$ cat src/rtl/banked_ram.sv
// banked_ram: parametrised banked register RAM with a registered read port,
// selectable read-during-write behaviour and a one-word-per-cycle clear sequencer.
module banked_ram #(
    parameter int unsigned WIDTH     = 16,
    parameter int unsigned ADDR_W    = 6,
    parameter int unsigned BANK_W    = 3,
    parameter int unsigned READ_MODE = 0
) (
    input  logic              clk,
    input  logic              rst_n,
    input  logic [WIDTH-1:0]  in,
    input  logic              load,
    input  logic [ADDR_W-1:0] address,
    input  logic              rd_en,
    input  logic              clear,
    output logic [WIDTH-1:0]  out,
    output logic              out_valid,
    output logic              busy
);

    localparam int unsigned WORD_W     = ADDR_W - BANK_W;
    localparam int unsigned NBANK      = 1 << BANK_W;
    localparam int unsigned BANK_DEPTH = 1 << WORD_W;
    localparam int unsigned DEPTH      = 1 << ADDR_W;

    typedef enum logic {
        S_IDLE  = 1'b0,
        S_CLEAR = 1'b1
    } state_e;

    state_e              state_q, state_d;
    logic [ADDR_W-1:0]   cnt_q, cnt_d;
    logic [WIDTH-1:0]    out_q, out_d;
    logic                out_valid_q, out_valid_d;
    logic                busy_q, busy_d;

    logic [WIDTH-1:0]    mem_q [NBANK][BANK_DEPTH];

    logic                wr_en_c;
    logic [ADDR_W-1:0]   wr_addr_c;
    logic [WIDTH-1:0]    wr_data_c;
    logic [BANK_W-1:0]   wr_bank_c;
    logic [WORD_W-1:0]   wr_word_c;
    logic [NBANK-1:0]    bank_sel_c;
    logic [WIDTH-1:0]    rd_data_c;

    // Pre-write word at the requested address (read-first view of the array)
    always_comb begin
        rd_data_c = mem_q[address[ADDR_W-1 -: BANK_W]][address[WORD_W-1:0]];
    end

    // Next-state, write-port steering and registered-output logic
    always_comb begin
        state_d     = state_q;
        cnt_d       = cnt_q;
        out_d       = out_q;
        out_valid_d = 1'b0;
        busy_d      = busy_q;
        wr_en_c     = 1'b0;
        wr_addr_c   = address;
        wr_data_c   = in;
        case (state_q)
            S_IDLE: begin
                if (clear) begin
                    // Starting a sweep drops this edge's load and read
                    state_d = S_CLEAR;
                    cnt_d   = '0;
                    busy_d  = 1'b1;
                end else begin
                    wr_en_c = load;
                    if (rd_en) begin
                        out_valid_d = 1'b1;
                        out_d       = (READ_MODE == 1 && load) ? in : rd_data_c;
                    end
                end
            end
            S_CLEAR: begin
                wr_en_c   = 1'b1;
                wr_addr_c = cnt_q;
                wr_data_c = '0;
                if (cnt_q == ADDR_W'(DEPTH - 1)) begin
                    state_d = S_IDLE;
                    cnt_d   = '0;
                    busy_d  = 1'b0;
                end else begin
                    cnt_d = cnt_q + ADDR_W'(1);
                end
            end
            default: begin
                state_d = S_IDLE;
            end
        endcase
    end

    // One-hot bank select for the single write port
    always_comb begin
        wr_bank_c  = wr_addr_c[ADDR_W-1 -: BANK_W];
        wr_word_c  = wr_addr_c[WORD_W-1:0];
        bank_sel_c = wr_en_c ? (NBANK'(1) << wr_bank_c) : '0;
    end

    // Control and output registers
    always_ff @(posedge clk or negedge rst_n) begin
        if (!rst_n) begin
            state_q     <= S_IDLE;
            cnt_q       <= '0;
            out_q       <= '0;
            out_valid_q <= 1'b0;
            busy_q      <= 1'b0;
        end else begin
            state_q     <= state_d;
            cnt_q       <= cnt_d;
            out_q       <= out_d;
            out_valid_q <= out_valid_d;
            busy_q      <= busy_d;
        end
    end

    // Storage array; each bank only updates when its select bit is set
    always_ff @(posedge clk or negedge rst_n) begin
        if (!rst_n) begin
            for (int unsigned b = 0; b < NBANK; b++) begin
                for (int unsigned w = 0; w < BANK_DEPTH; w++) begin
                    mem_q[b][w] <= '0;
                end
            end
        end else begin
            for (int unsigned b = 0; b < NBANK; b++) begin
                if (bank_sel_c[b]) begin
                    mem_q[b][wr_word_c] <= wr_data_c;
                end
            end
        end
    end

    assign out       = out_q;
    assign out_valid = out_valid_q;
    assign busy      = busy_q;

endmodule

$ cat config.mk
export PLATFORM = ihp-sg13g2
export DESIGN_NAME = banked_ram
export DESIGN_NICKNAME = d
export VERILOG_FILES = /design/src/rtl/banked_ram.sv
export SDC_FILE = /design/constraint.sdc
export NUM_CORES = 2
export LEC_CHECK = 0
export BUFFER_PORTS_ARGS = -buffer_cell sg13g2_buf_4
export CORE_MARGIN = 35
export CORE_UTILIZATION = 30
export CTS_CLUSTER_DIAMETER = 150
export DETAILED_ROUTE_END_ITERATION = 8
export PLACE_DENSITY_LB_ADDON = 0.25
export REMOVE_ABC_BUFFERS = 1
export SLEW_MARGIN = 10
export SYNTH_ARGS = -nofsm -noshare
export SYNTH_HDL_FRONTEND = slang
export SYNTH_SLANG_ARGS = --single-unit
export TNS_END_PERCENT = 20
$ cat constraint.sdc
create_clock -name clk -period 3.08 [get_ports clk]
set_clock_uncertainty 0.1 [all_clocks]
set_input_delay 0.77 -clock clk [delete_from_list [all_inputs] [get_ports clk]]
set_output_delay 0.77 -clock clk [all_outputs]
set_load 0.1 [all_outputs]
$ cat ihp-sg13g2_excerpts/config.mk
# From ihp-sg13g2/config.mk (excerpt)
# The design's config.mk overrides what is set with ?=.
export DONT_USE_CELLS += \
sg13g2_lgcp_1 \
sg13g2_sighold \
sg13g2_slgcp_1 \
sg13g2_dfrbp_2
export IO_PLACER_V ?= Metal2
export IO_PLACER_H ?= Metal3
export MIN_ROUTING_LAYER    ?= Metal2
export MAX_ROUTING_LAYER    ?= Metal5
$ cat ihp-sg13g2_excerpts/tech.lef
# From ihp-sg13g2/lef/sg13g2_tech.lef (excerpt)
LAYER Metal2
  TYPE ROUTING ;
  DIRECTION VERTICAL ;
  PITCH 0.48 ;
  WIDTH 0.20 ;
END Metal2
LAYER Metal3
  TYPE ROUTING ;
  DIRECTION HORIZONTAL ;
  PITCH 0.42 ;
  WIDTH 0.20 ;
END Metal3
LAYER Metal4
  TYPE ROUTING ;
  DIRECTION VERTICAL ;
  PITCH 0.48 ;
  WIDTH 0.20 ;
END Metal4
LAYER Metal5
  TYPE ROUTING ;
  DIRECTION HORIZONTAL ;
  PITCH 0.42 ;
  WIDTH 0.20 ;
END Metal5
# From ihp-sg13g2/lef/sg13g2_stdcell.lef (excerpt)
SITE CoreSite
  CLASS CORE ;
  SIZE 0.48 BY 3.78 ;
END CoreSite
$ cat ihp-sg13g2_excerpts/setRC.tcl
# From ihp-sg13g2/setRC.tcl (excerpt)
# Resistance in kohm and capacitance in pF, per um of wire. Final timing uses extracted values instead.
set_layer_rc -layer Metal2 -resistance 2.53519E-03 -capacitance 1.69121E-04
set_layer_rc -layer Metal3 -resistance 1.54329E-03 -capacitance 1.82832E-04
set_layer_rc -layer Metal4 -resistance 6.31424E-04 -capacitance 1.66454E-04
set_layer_rc -layer Metal5 -resistance 6.84051E-04 -capacitance 8.57431E-05
set_wire_rc -signal -resistance 2.07259E-03 -capacitance 1.73072E-04
set_wire_rc -clock -resistance 2.48603E-03 -capacitance 1.44812E-04
$ cat ihp-sg13g2_excerpts/cells.lib
/* An excerpt, not the whole library; the values are those that the flow read. Cells: for some kinds
   of gate, the type with the most instances after synthesis. It also covers part of the worst setup
   path after layout. Delay tables are given for some arcs of that path, cut to the rows and columns
   near its slews and loads. Where several tables fit an arc's edges, the slowest sets its delay;
   tables that set no delay on this path are left out. The other tables are samples, cut to their
   first index points. Other cells, attributes and tables are omitted. */
/* ihp-sg13g2/lib/sg13g2_stdcell_typ_1p20V_25C.lib */
library (sg13g2_stdcell_typ_1p20V_25C) {
  delay_model : table_lookup;
  capacitive_load_unit (1,pf);
  leakage_power_unit : "1pW";
  time_unit : "1ns";
  voltage_unit : "1V";
  nom_temperature : 25;
  nom_voltage : 1.2;
  operating_conditions (sg13g2_stdcell_typ_1p20V_25C) {
    process : 1;
    temperature : 25;
    voltage : 1.2;
  }
  power_lut_template (POWER_7x7ds1) {
    variable_1 : input_transition_time;
    variable_2 : total_output_net_capacitance;
  }
  lu_table_template (TIMING_DELAY_7x7ds1) {
    variable_1 : input_net_transition;
    variable_2 : total_output_net_capacitance;
  }
  power_lut_template (passive_POWER_7x1ds1) {
    variable_1 : input_transition_time;
  }
  cell (sg13g2_buf_1) {
    area : 7.2576;
    pin (X) {
      direction : "output";
      function : "A";
      timing () {
        related_pin : "A";
        timing_sense : positive_unate;
        timing_type : combinational;
        cell_fall (TIMING_DELAY_7x7ds1) {
          index_1 ("0.3294, 0.6408");
          index_2 ("0.001, 0.0234, 0.039");
          values ( \
            "0.132725, 0.194589, 0.229552", \
            "0.16867, 0.237272, 0.27227" \
          );
        }
      }
    }
    pin (A) {
      direction : "input";
      capacitance : 0.00226339;
      rise_capacitance : 0.00229273;
      fall_capacitance : 0.00223405;
    }
  }
  cell (sg13g2_buf_2) {
    area : 9.072;
    cell_leakage_power : 181.545;
    pin (X) {
      direction : "output";
      function : "A";
    }
    pin (A) {
      direction : "input";
      capacitance : 0.00261926;
      rise_capacitance : 0.002663;
      fall_capacitance : 0.00257552;
    }
  }
  cell (sg13g2_buf_4) {
    area : 14.5152;
    pin (X) {
      direction : "output";
      function : "A";
      timing () {
        related_pin : "A";
        timing_sense : positive_unate;
        timing_type : combinational;
        cell_rise (TIMING_DELAY_7x7ds1) {
          index_1 ("0.0186, 0.0966, 0.174, 0.3294");
          index_2 ("0.001, 0.0936, 0.156, 0.2592");
          values ( \
            "0.0708627, 0.146472, 0.190494, 0.262318", \
            "0.112562, 0.189354, 0.233147, 0.305124", \
            "0.142069, 0.221334, 0.264958, 0.336668", \
            "0.186016, 0.270647, 0.313167, 0.384914" \
          );
        }
      }
    }
    pin (A) {
      direction : "input";
      capacitance : 0.00370215;
      rise_capacitance : 0.0038592;
      fall_capacitance : 0.00354511;
    }
  }
  cell (sg13g2_dfrbpq_1) {
    area : 48.9888;
    cell_leakage_power : 510.516;
    pin (Q) {
      direction : "output";
      function : "IQ";
    }
    pin (CLK) {
      direction : "input";
      capacitance : 0.00276968;
      rise_capacitance : 0.00296935;
      fall_capacitance : 0.00253673;
      internal_power () {
        rise_power (passive_POWER_7x1ds1) {
          index_1 ("0.0186, 0.0966");
          values ( \
            "0.0110468, 0.0106605" \
          );
        }
      }
    }
    pin (D) {
      direction : "input";
      capacitance : 0.00141962;
      rise_capacitance : 0.00140953;
      fall_capacitance : 0.00142972;
    }
    pin (RESET_B) {
      direction : "input";
      capacitance : 0.00508666;
      rise_capacitance : 0.00509659;
      fall_capacitance : 0.00507838;
    }
    ff (IQ,IQN) {
      clear : "RESET_B'";
      clocked_on : "CLK";
      next_state : "D";
    }
  }
  cell (sg13g2_mux2_1) {
    area : 18.144;
    cell_leakage_power : 246.339;
    pin (X) {
      direction : "output";
      function : "(!S*A0)+(S*A1)";
      internal_power () {
        related_pin : "S";
        rise_power (POWER_7x7ds1) {
          index_1 ("0.0186, 0.0966, 0.174");
          index_2 ("0.001, 0.0234, 0.039");
          values ( \
            "0.00907677, 0.00945737, 0.00948487", \
            "0.00898543, 0.00934673, 0.00940513", \
            "0.00895423, 0.00924473, 0.00930633" \
          );
        }
      }
    }
    pin (A0) {
      direction : "input";
      capacitance : 0.00278055;
      rise_capacitance : 0.00282301;
      fall_capacitance : 0.00273808;
    }
    pin (A1) {
      direction : "input";
      capacitance : 0.00288461;
      rise_capacitance : 0.0029269;
      fall_capacitance : 0.00284232;
    }
    pin (S) {
      direction : "input";
      capacitance : 0.00505031;
      rise_capacitance : 0.00509659;
      fall_capacitance : 0.00500403;
    }
  }
  cell (sg13g2_mux4_1) {
    area : 38.1024;
    pin (X) {
      direction : "output";
      function : "(A0*(!S0*!S1))+(A1*(S0*!S1))+(A2*(!S0*S1))+(A3*(S0*S1))";
      timing () {
        related_pin : "S0";
        timing_sense : positive_unate;
        timing_type : combinational;
        when : "(!A2 * A3 * S1)";
        cell_rise (TIMING_DELAY_7x7ds1) {
          index_1 ("0.174, 0.3294");
          index_2 ("0.001, 0.0234, 0.039");
          values ( \
            "0.187564, 0.270084, 0.315357", \
            "0.230923, 0.317411, 0.362997" \
          );
        }
      }
    }
    pin (A0) {
      direction : "input";
      capacitance : 0.0027824;
      rise_capacitance : 0.00282588;
      fall_capacitance : 0.00273892;
    }
    pin (A1) {
      direction : "input";
      capacitance : 0.00275974;
      rise_capacitance : 0.00280055;
      fall_capacitance : 0.00271894;
    }
    pin (A2) {
      direction : "input";
      capacitance : 0.00278105;
      rise_capacitance : 0.0028228;
      fall_capacitance : 0.0027393;
    }
    pin (A3) {
      direction : "input";
      capacitance : 0.00284281;
      rise_capacitance : 0.00288339;
      fall_capacitance : 0.00280222;
    }
    pin (S0) {
      direction : "input";
      capacitance : 0.00824878;
      rise_capacitance : 0.00983066;
      fall_capacitance : 0.0066669;
    }
    pin (S1) {
      direction : "input";
      capacitance : 0.00501805;
      rise_capacitance : 0.0050733;
      fall_capacitance : 0.0049628;
    }
  }
  cell (sg13g2_nand2_2) {
    area : 10.8864;
    cell_leakage_power : 160.595;
    pin (Y) {
      direction : "output";
      function : "!(A*B)";
    }
    pin (A) {
      direction : "input";
      capacitance : 0.00559162;
      rise_capacitance : 0.00568422;
      fall_capacitance : 0.00549903;
    }
    pin (B) {
      direction : "input";
      capacitance : 0.00571313;
      rise_capacitance : 0.00595231;
      fall_capacitance : 0.00547395;
    }
  }
  cell (sg13g2_nand2b_1) {
    area : 9.072;
    pin (Y) {
      direction : "output";
      function : "!(!A_N*B)";
      timing () {
        related_pin : "A_N";
        timing_sense : positive_unate;
        timing_type : combinational;
        cell_rise (TIMING_DELAY_7x7ds1) {
          index_1 ("0.0186, 0.0966, 0.174");
          index_2 ("0.001, 0.0234, 0.039");
          values ( \
            "0.0520899, 0.117563, 0.161084", \
            "0.0854411, 0.151485, 0.195193", \
            "0.106475, 0.173123, 0.216762" \
          );
        }
      }
    }
    pin (A_N) {
      direction : "input";
      capacitance : 0.00224218;
      rise_capacitance : 0.0022721;
      fall_capacitance : 0.00221226;
    }
    pin (B) {
      direction : "input";
      capacitance : 0.00302537;
      rise_capacitance : 0.00314371;
      fall_capacitance : 0.00290704;
    }
  }
  cell (sg13g2_nand3_1) {
    area : 9.072;
    pin (Y) {
      direction : "output";
      function : "!(A*B*C)";
      timing () {
        related_pin : "A";
        timing_sense : negative_unate;
        timing_type : combinational;
        cell_rise (TIMING_DELAY_7x7ds1) {
          index_1 ("0.0186, 0.0966, 0.174");
          index_2 ("0.001, 0.0234");
          values ( \
            "0.0256186, 0.0893872", \
            "0.0492942, 0.132368", \
            "0.0610425, 0.166523" \
          );
        }
      }
    }
    pin (A) {
      direction : "input";
      capacitance : 0.00287977;
      rise_capacitance : 0.00291574;
      fall_capacitance : 0.0028438;
    }
    pin (B) {
      direction : "input";
      capacitance : 0.00300949;
      rise_capacitance : 0.00311491;
      fall_capacitance : 0.00290407;
    }
    pin (C) {
      direction : "input";
      capacitance : 0.00297917;
      rise_capacitance : 0.00310025;
      fall_capacitance : 0.00285809;
    }
  }
  cell (sg13g2_o21ai_1) {
    area : 9.072;
    pin (Y) {
      direction : "output";
      function : "!((A1+A2)*B1)";
      timing () {
        related_pin : "A1";
        timing_sense : negative_unate;
        timing_type : combinational;
        cell_rise (TIMING_DELAY_7x7ds1) {
          index_1 ("0.0186, 0.0966");
          index_2 ("0.0234, 0.039, 0.0648");
          values ( \
            "0.223627, 0.330984, 0.508018", \
            "0.256032, 0.363672, 0.540956" \
          );
        }
      }
      timing () {
        related_pin : "B1";
        timing_sense : negative_unate;
        timing_type : combinational;
        when : "(!A1 * A2)";
        cell_fall (TIMING_DELAY_7x7ds1) {
          index_1 ("0.0186, 0.0966");
          index_2 ("0.001, 0.0234, 0.039");
          values ( \
            "0.0305325, 0.125421, 0.189685", \
            "0.0513187, 0.164905, 0.230136" \
          );
        }
      }
    }
    pin (A1) {
      direction : "input";
      capacitance : 0.00337155;
      rise_capacitance : 0.00346418;
      fall_capacitance : 0.00327892;
    }
    pin (A2) {
      direction : "input";
      capacitance : 0.0033406;
      rise_capacitance : 0.00352754;
      fall_capacitance : 0.00315366;
    }
    pin (B1) {
      direction : "input";
      capacitance : 0.00320963;
      rise_capacitance : 0.00329962;
      fall_capacitance : 0.00311964;
    }
  }
}
== The excerpt's cells in the synthesized netlist ==
{| class="wikitable"
|+ Cells by type
! cell type !! number !! area (um^2)
|-
| mux2_1 || 1,056 || 19,160.1
|-
| dfrbpq_1 || 1,049 || 51,389.3
|-
| mux4_1 || 273 || 10,402.0
|-
| buf_2 || 130 || 1,179.4
|-
| nand2_2 || 61 || 664.1
|-
| o21ai_1 || 52 || 471.7
|-
| buf_4 || 32 || 464.5
|-
| nand3_1 || 31 || 281.2
|-
| nand2b_1 || 24 || 217.7
|-
| buf_1 || 18 || 130.6
|-
| other types (25) || 464 || 8,256.1
|-
| total || 3,190 || 92,616.6
|}

== Cell delays on the worst setup path of the routed design ==
Loads are pin plus wire capacitance. Wire resistance can move a delay away from a plain table lookup.

* Kind: input -> register
* Arrival at the input port: 0.7700 ns

{| class="wikitable"
|+ Arc by arc
! cell type !! arc !! edge in and out !! input wire delay (ns) !! input slew (ns) !! output load (pF) !! cell delay (ns)
|-
| buf_4 || A -> X || rise -> rise || 0.0001 || 0.0002 || 0.1147 || 0.1463
|-
| buf_4 || A -> X || rise -> rise || 0.0086 || 0.1269 || 0.0471 || 0.1622
|-
| buf_2 || A -> X || rise -> rise || 0.0012 || 0.0645 || 0.0948 || 0.2148
|-
| mux4_1 || S0 -> X || rise -> rise || 0.0029 || 0.1984 || 0.0152 || 0.2471
|-
| nand2b_1 || A_N -> Y || rise -> rise || 0.0003 || 0.0833 || 0.0041 || 0.0888
|-
| o21ai_1 || B1 -> Y || rise -> fall || 0.0000 || 0.0498 || 0.0040 || 0.0528
|-
| o21ai_1 || A1 -> Y || fall -> rise || 0.0000 || 0.0627 || 0.0365 || 0.3313
|-
| nand3_1 || A -> Y || rise -> fall || 0.0018 || 0.3804 || 0.0392 || 0.4347
|-
| buf_1 || A -> X || fall -> fall || 0.0021 || 0.3758 || 0.0162 || 0.1806
|-
| nand3_1 || A -> Y || fall -> rise || 0.0004 || 0.0663 || 0.0032 || 0.0473
|}

* Arrival: 2.6933 ns
* Data required time: 3.2882 ns
* Slack: 0.5949 ns

==> flow_summary_export.csv <==
group,metric,value,unit
run_status,status,"finished, violations left",
run_status,violations,"max-fanout violations",
drt,wl_metal4,2230,um
logic_synthesis,yosys.area.top_type,"dfrbpq_1",
clock_network,post_cts_resized,0,
clock_network,cts_buffers,181,
worst_setup_path,path_cells,"buf_4 > buf_4 > buf_2 > mux4_1 > nand2b_1 > o21ai_1 > o21ai_1 > nand3_1 > buf_1 > nand3_1",
logic_synthesis,yosysWarnings,1,
drt,wl_metal2,101000,um
drt,route.metal3.wl,98600,um
clock_network,cts-hold-fix-buffers,0,
worst_setup_path,worst-path-buf-inv,4,
sta,finalHoldViolations,0,
sta,timing.final.crit_share,80.7,%
sta,maxSlewHeadroom,74.5,%
hold_path,whs_path_depth,1,
placed_design,post-place-ws,0.155,ns
worst_setup_path,worstSetupPathType,"in -> reg",
placed_design,port_buffers,44,
clock_network,clk-insertion-delay-late,0.44,ns
clock_network,cts_setup_buffers,0,
placed_design,dp_hpwl,152000,um
floorplanning,die-area,391000,um2
drt,ant_nets,0,
worst_setup_path,cp.depth,10,
floorplanning,die_w,626,um
sta,fmax,402,MHz
logic_synthesis,netlist-cell-type-count,35,
global_route,grt_pass1_vias,31657,
sta,slew_viol_final,0,
worst_setup_path,r2r_slack,0.62,ns
clock_network,cts_sinks,1049,
logic_synthesis,synth_flop_cell,"dfrbpq_1",
sta,drv_fanout,1,
layout,n_antenna_cell,0,
worst_setup_path,reg2regPathDepth,9,
global_route,antenna_found_initial,4,
floorplanning,design.core.area,306000,um2
global_route,grt_pass1_wl,284000,um
sta,min_period,2.49,ns
global_route,grt_usage,6.55,%
floorplanning,dieHeight,626,um
floorplanning,start_util,30.2,%
worst_setup_path,cp_top_family,"buffers and inverters",
drt,vias,27791,
clock_network,clk_pin_slew,0.02,ns
sta,finalSetupViolCount,0,
logic_synthesis,synth.top_cells.by_count,"mux2_1 (1056), dfrbpq_1 (1049), mux4_1 (273), buf_2 (130), buf_8 (127)",
worst_setup_path,cpPeakStageDelay,0.43,ns
layout,fin_nets,3759,
worst_setup_path,worstSetupEndpointType,"flip-flop",
placed_design,routabilityCongestion,0.472,
hold_path,hp-start,"mem_q[879]",
worst_setup_path,start_kind,"input pin",
drt,wl_per_cell,54.0,um
power_and_ir_drop,p_leak,13700,nW
power_and_ir_drop,p_per_area,427,nW/um2
logic_synthesis,synth.area.top_cells,"dfrbpq_1 (55%), mux2_1 (21%), mux4_1 (11%)",
logic_synthesis,synth_cells,3190,
floorplanning,num_rows,146,
logic_synthesis,yosysMostFrequentCell,"mux2_1",
clock_network,ctsLongestPathBuffers,4,
job,cap_violations,0,
sta,final.setup.worst_slack,0.595,ns
logic_synthesis,seq_area_frac_synth,55.5,%
worst_setup_path,required,3.29,ns
worst_setup_path,critPathSlowestCell,"nand3_1",
worst_setup_path,r2r_start,"state_q",
clock_network,cts_tree,"built",
sta,finalSetupTns,0,ns
sta,rsz0062_at_grt,"no",
drt,drt_first_pass_iters,4,
sta,tightest_slew,0.640,ns
logic_synthesis,synth_top_area_share,55.5,%
floorplanning,ios,45,
worst_setup_path,worstPathMaxFanout,8,
clock_network,clockRootBuffer,"buf_16",
power_and_ir_drop,vdd_drop_max,11.3,mV
global_route,gr-total-overflow,0,
logic_synthesis,syn-mean-instance-area,29.0,um2
drt,via_per_inst,7.44,
floorplanning,taps,0,
drt,totalWireLength,202000,um
hold_path,hold_end,"mem_q[879]",
worst_setup_path,r2r_end,"mem_q[105]",
hold_path,hold_path_class,"reg -> reg",
logic_synthesis,syn_area,92600,um2
drt,top_layer,"Metal5",
worst_setup_path,worstPathArrival,2.69,ns
layout,area_delta_synth_final,7.73,%
drt,drt_iter0_drc,1206,
global_route,grt_max_degree,17,
drt,drc,0,
clock_network,cts-htree-levels,5,
layout,final_layout_size_suffix_gt1_share,12.0,%
logic_synthesis,yosys_register_bits,1049,
## state kept, by name (all words and copies together) (netlist names)
| name | flops |
|---|---|
| out | 16 |
| mem_q | 1024 |
| out_valid | 1 |
| cnt_q | 6 |
| busy | 1 |
| state_q | 1 |
## power by group
part	internal (mW)	total (mW)	switching (mW)
clock network	8.79	13.2	4.38
registers	22.5	23.6	1.07
logic	3.21	5.79	2.57
total	34.5	42.6	8.02
## layer usage
| layer | vias up | GRT usage [%] |
|---|---|---|
| Metal5 | - | 0 |
| Metal4 | 4 | 0.0731 |
| Metal3 | 202 | 11.7 |
| Metal2 | 13672 | 14.6 |
| Metal1 | 13913 | - |
## cell type report
cell class	instances	area, um2
fillers	18597	207000
flip-flops and latches	1049	51400
multi-input cells	1761	33700
clock buffers	186	8440
repair buffers	725	6170
inverters	14	109
clock inverters	1	5.44
## worst reg2reg max path: cells and delay by family (launching register included)
family	cells	stage delay, ns
AOI/OAI and AO/OA	1	0.17
buffers and inverters	4	0.84
DFF	1	0.30
muxes	1	0.17
and+or+nand+nor	3	0.77
## cell usage in the layout, fill, tap and decap left out, types with 2 or more instances in the layout
cell type,netlist,layout
mux2_1,1056,1056
dfrbpq_1,1049,1049
buf_1,18,547
mux4_1,273,273
buf_16,59,186
buf_2,130,98
buf_4,32,64
nand2_2,61,61
o21ai_1,52,52
nand2_1,49,49
nor2_1,35,35
a22oi_1,33,33
nand3_1,31,31
a21oi_1,28,28
nand2b_1,24,24
nor2b_1,21,21
and2_1,18,18
nor3_1,16,16
buf_8,127,16
inv_1,10,11
and2_2,11,11
nor4_1,9,9
nand4_1,8,8
a21o_1,6,6
or2_1,6,6
nor2_2,5,5
a221oi_1,5,5
nand3b_1,4,4
or4_1,3,3
xnor2_1,3,3
inv_8,2,2
nor2b_2,2,2
xor2_1,2,2
## through the flow
stage / hold slack [ns] / instance area, um2 / total power [mW] / utilization [%] / std cells
after floorplan: 0.196 / 85200 / 27.3 / - / 2824
after global placement: 0.208 / 91300 / 29.6 / 29.8 / 3549
after detailed placement: 0.209 / 91300 / 29.6 / 29.8 / 3549
after CTS: 0.216 / 99800 / 42.7 / 32.6 / 3736
after global routing: 0.220 / 99800 / 43.8 / 32.6 / 3736
final: 0.213 / 99800 / 42.6 / 32.6 / 3736
## logic make-up after synthesis
group | synth area share [%]
multiplexers | 31.9
AO/OA/AOI/OAI | 1.33
buffers and inverters | 8.16
flip-flops | 55.5
AND/OR/NAND/NOR | 3.03
XOR/XNOR | 0.0784
## worst max-delay path by stage
stage	from	endpoint
after floorplan	in[0]	mem_q[0]
after global placement	address[5]	out[5]
after detailed placement	address[5]	out[5]
after CTS	state_q	mem_q[105]
after global routing	state_q	mem_q[105]
final	address[5]	out[5]
Power figures use the tool's default switching activity.
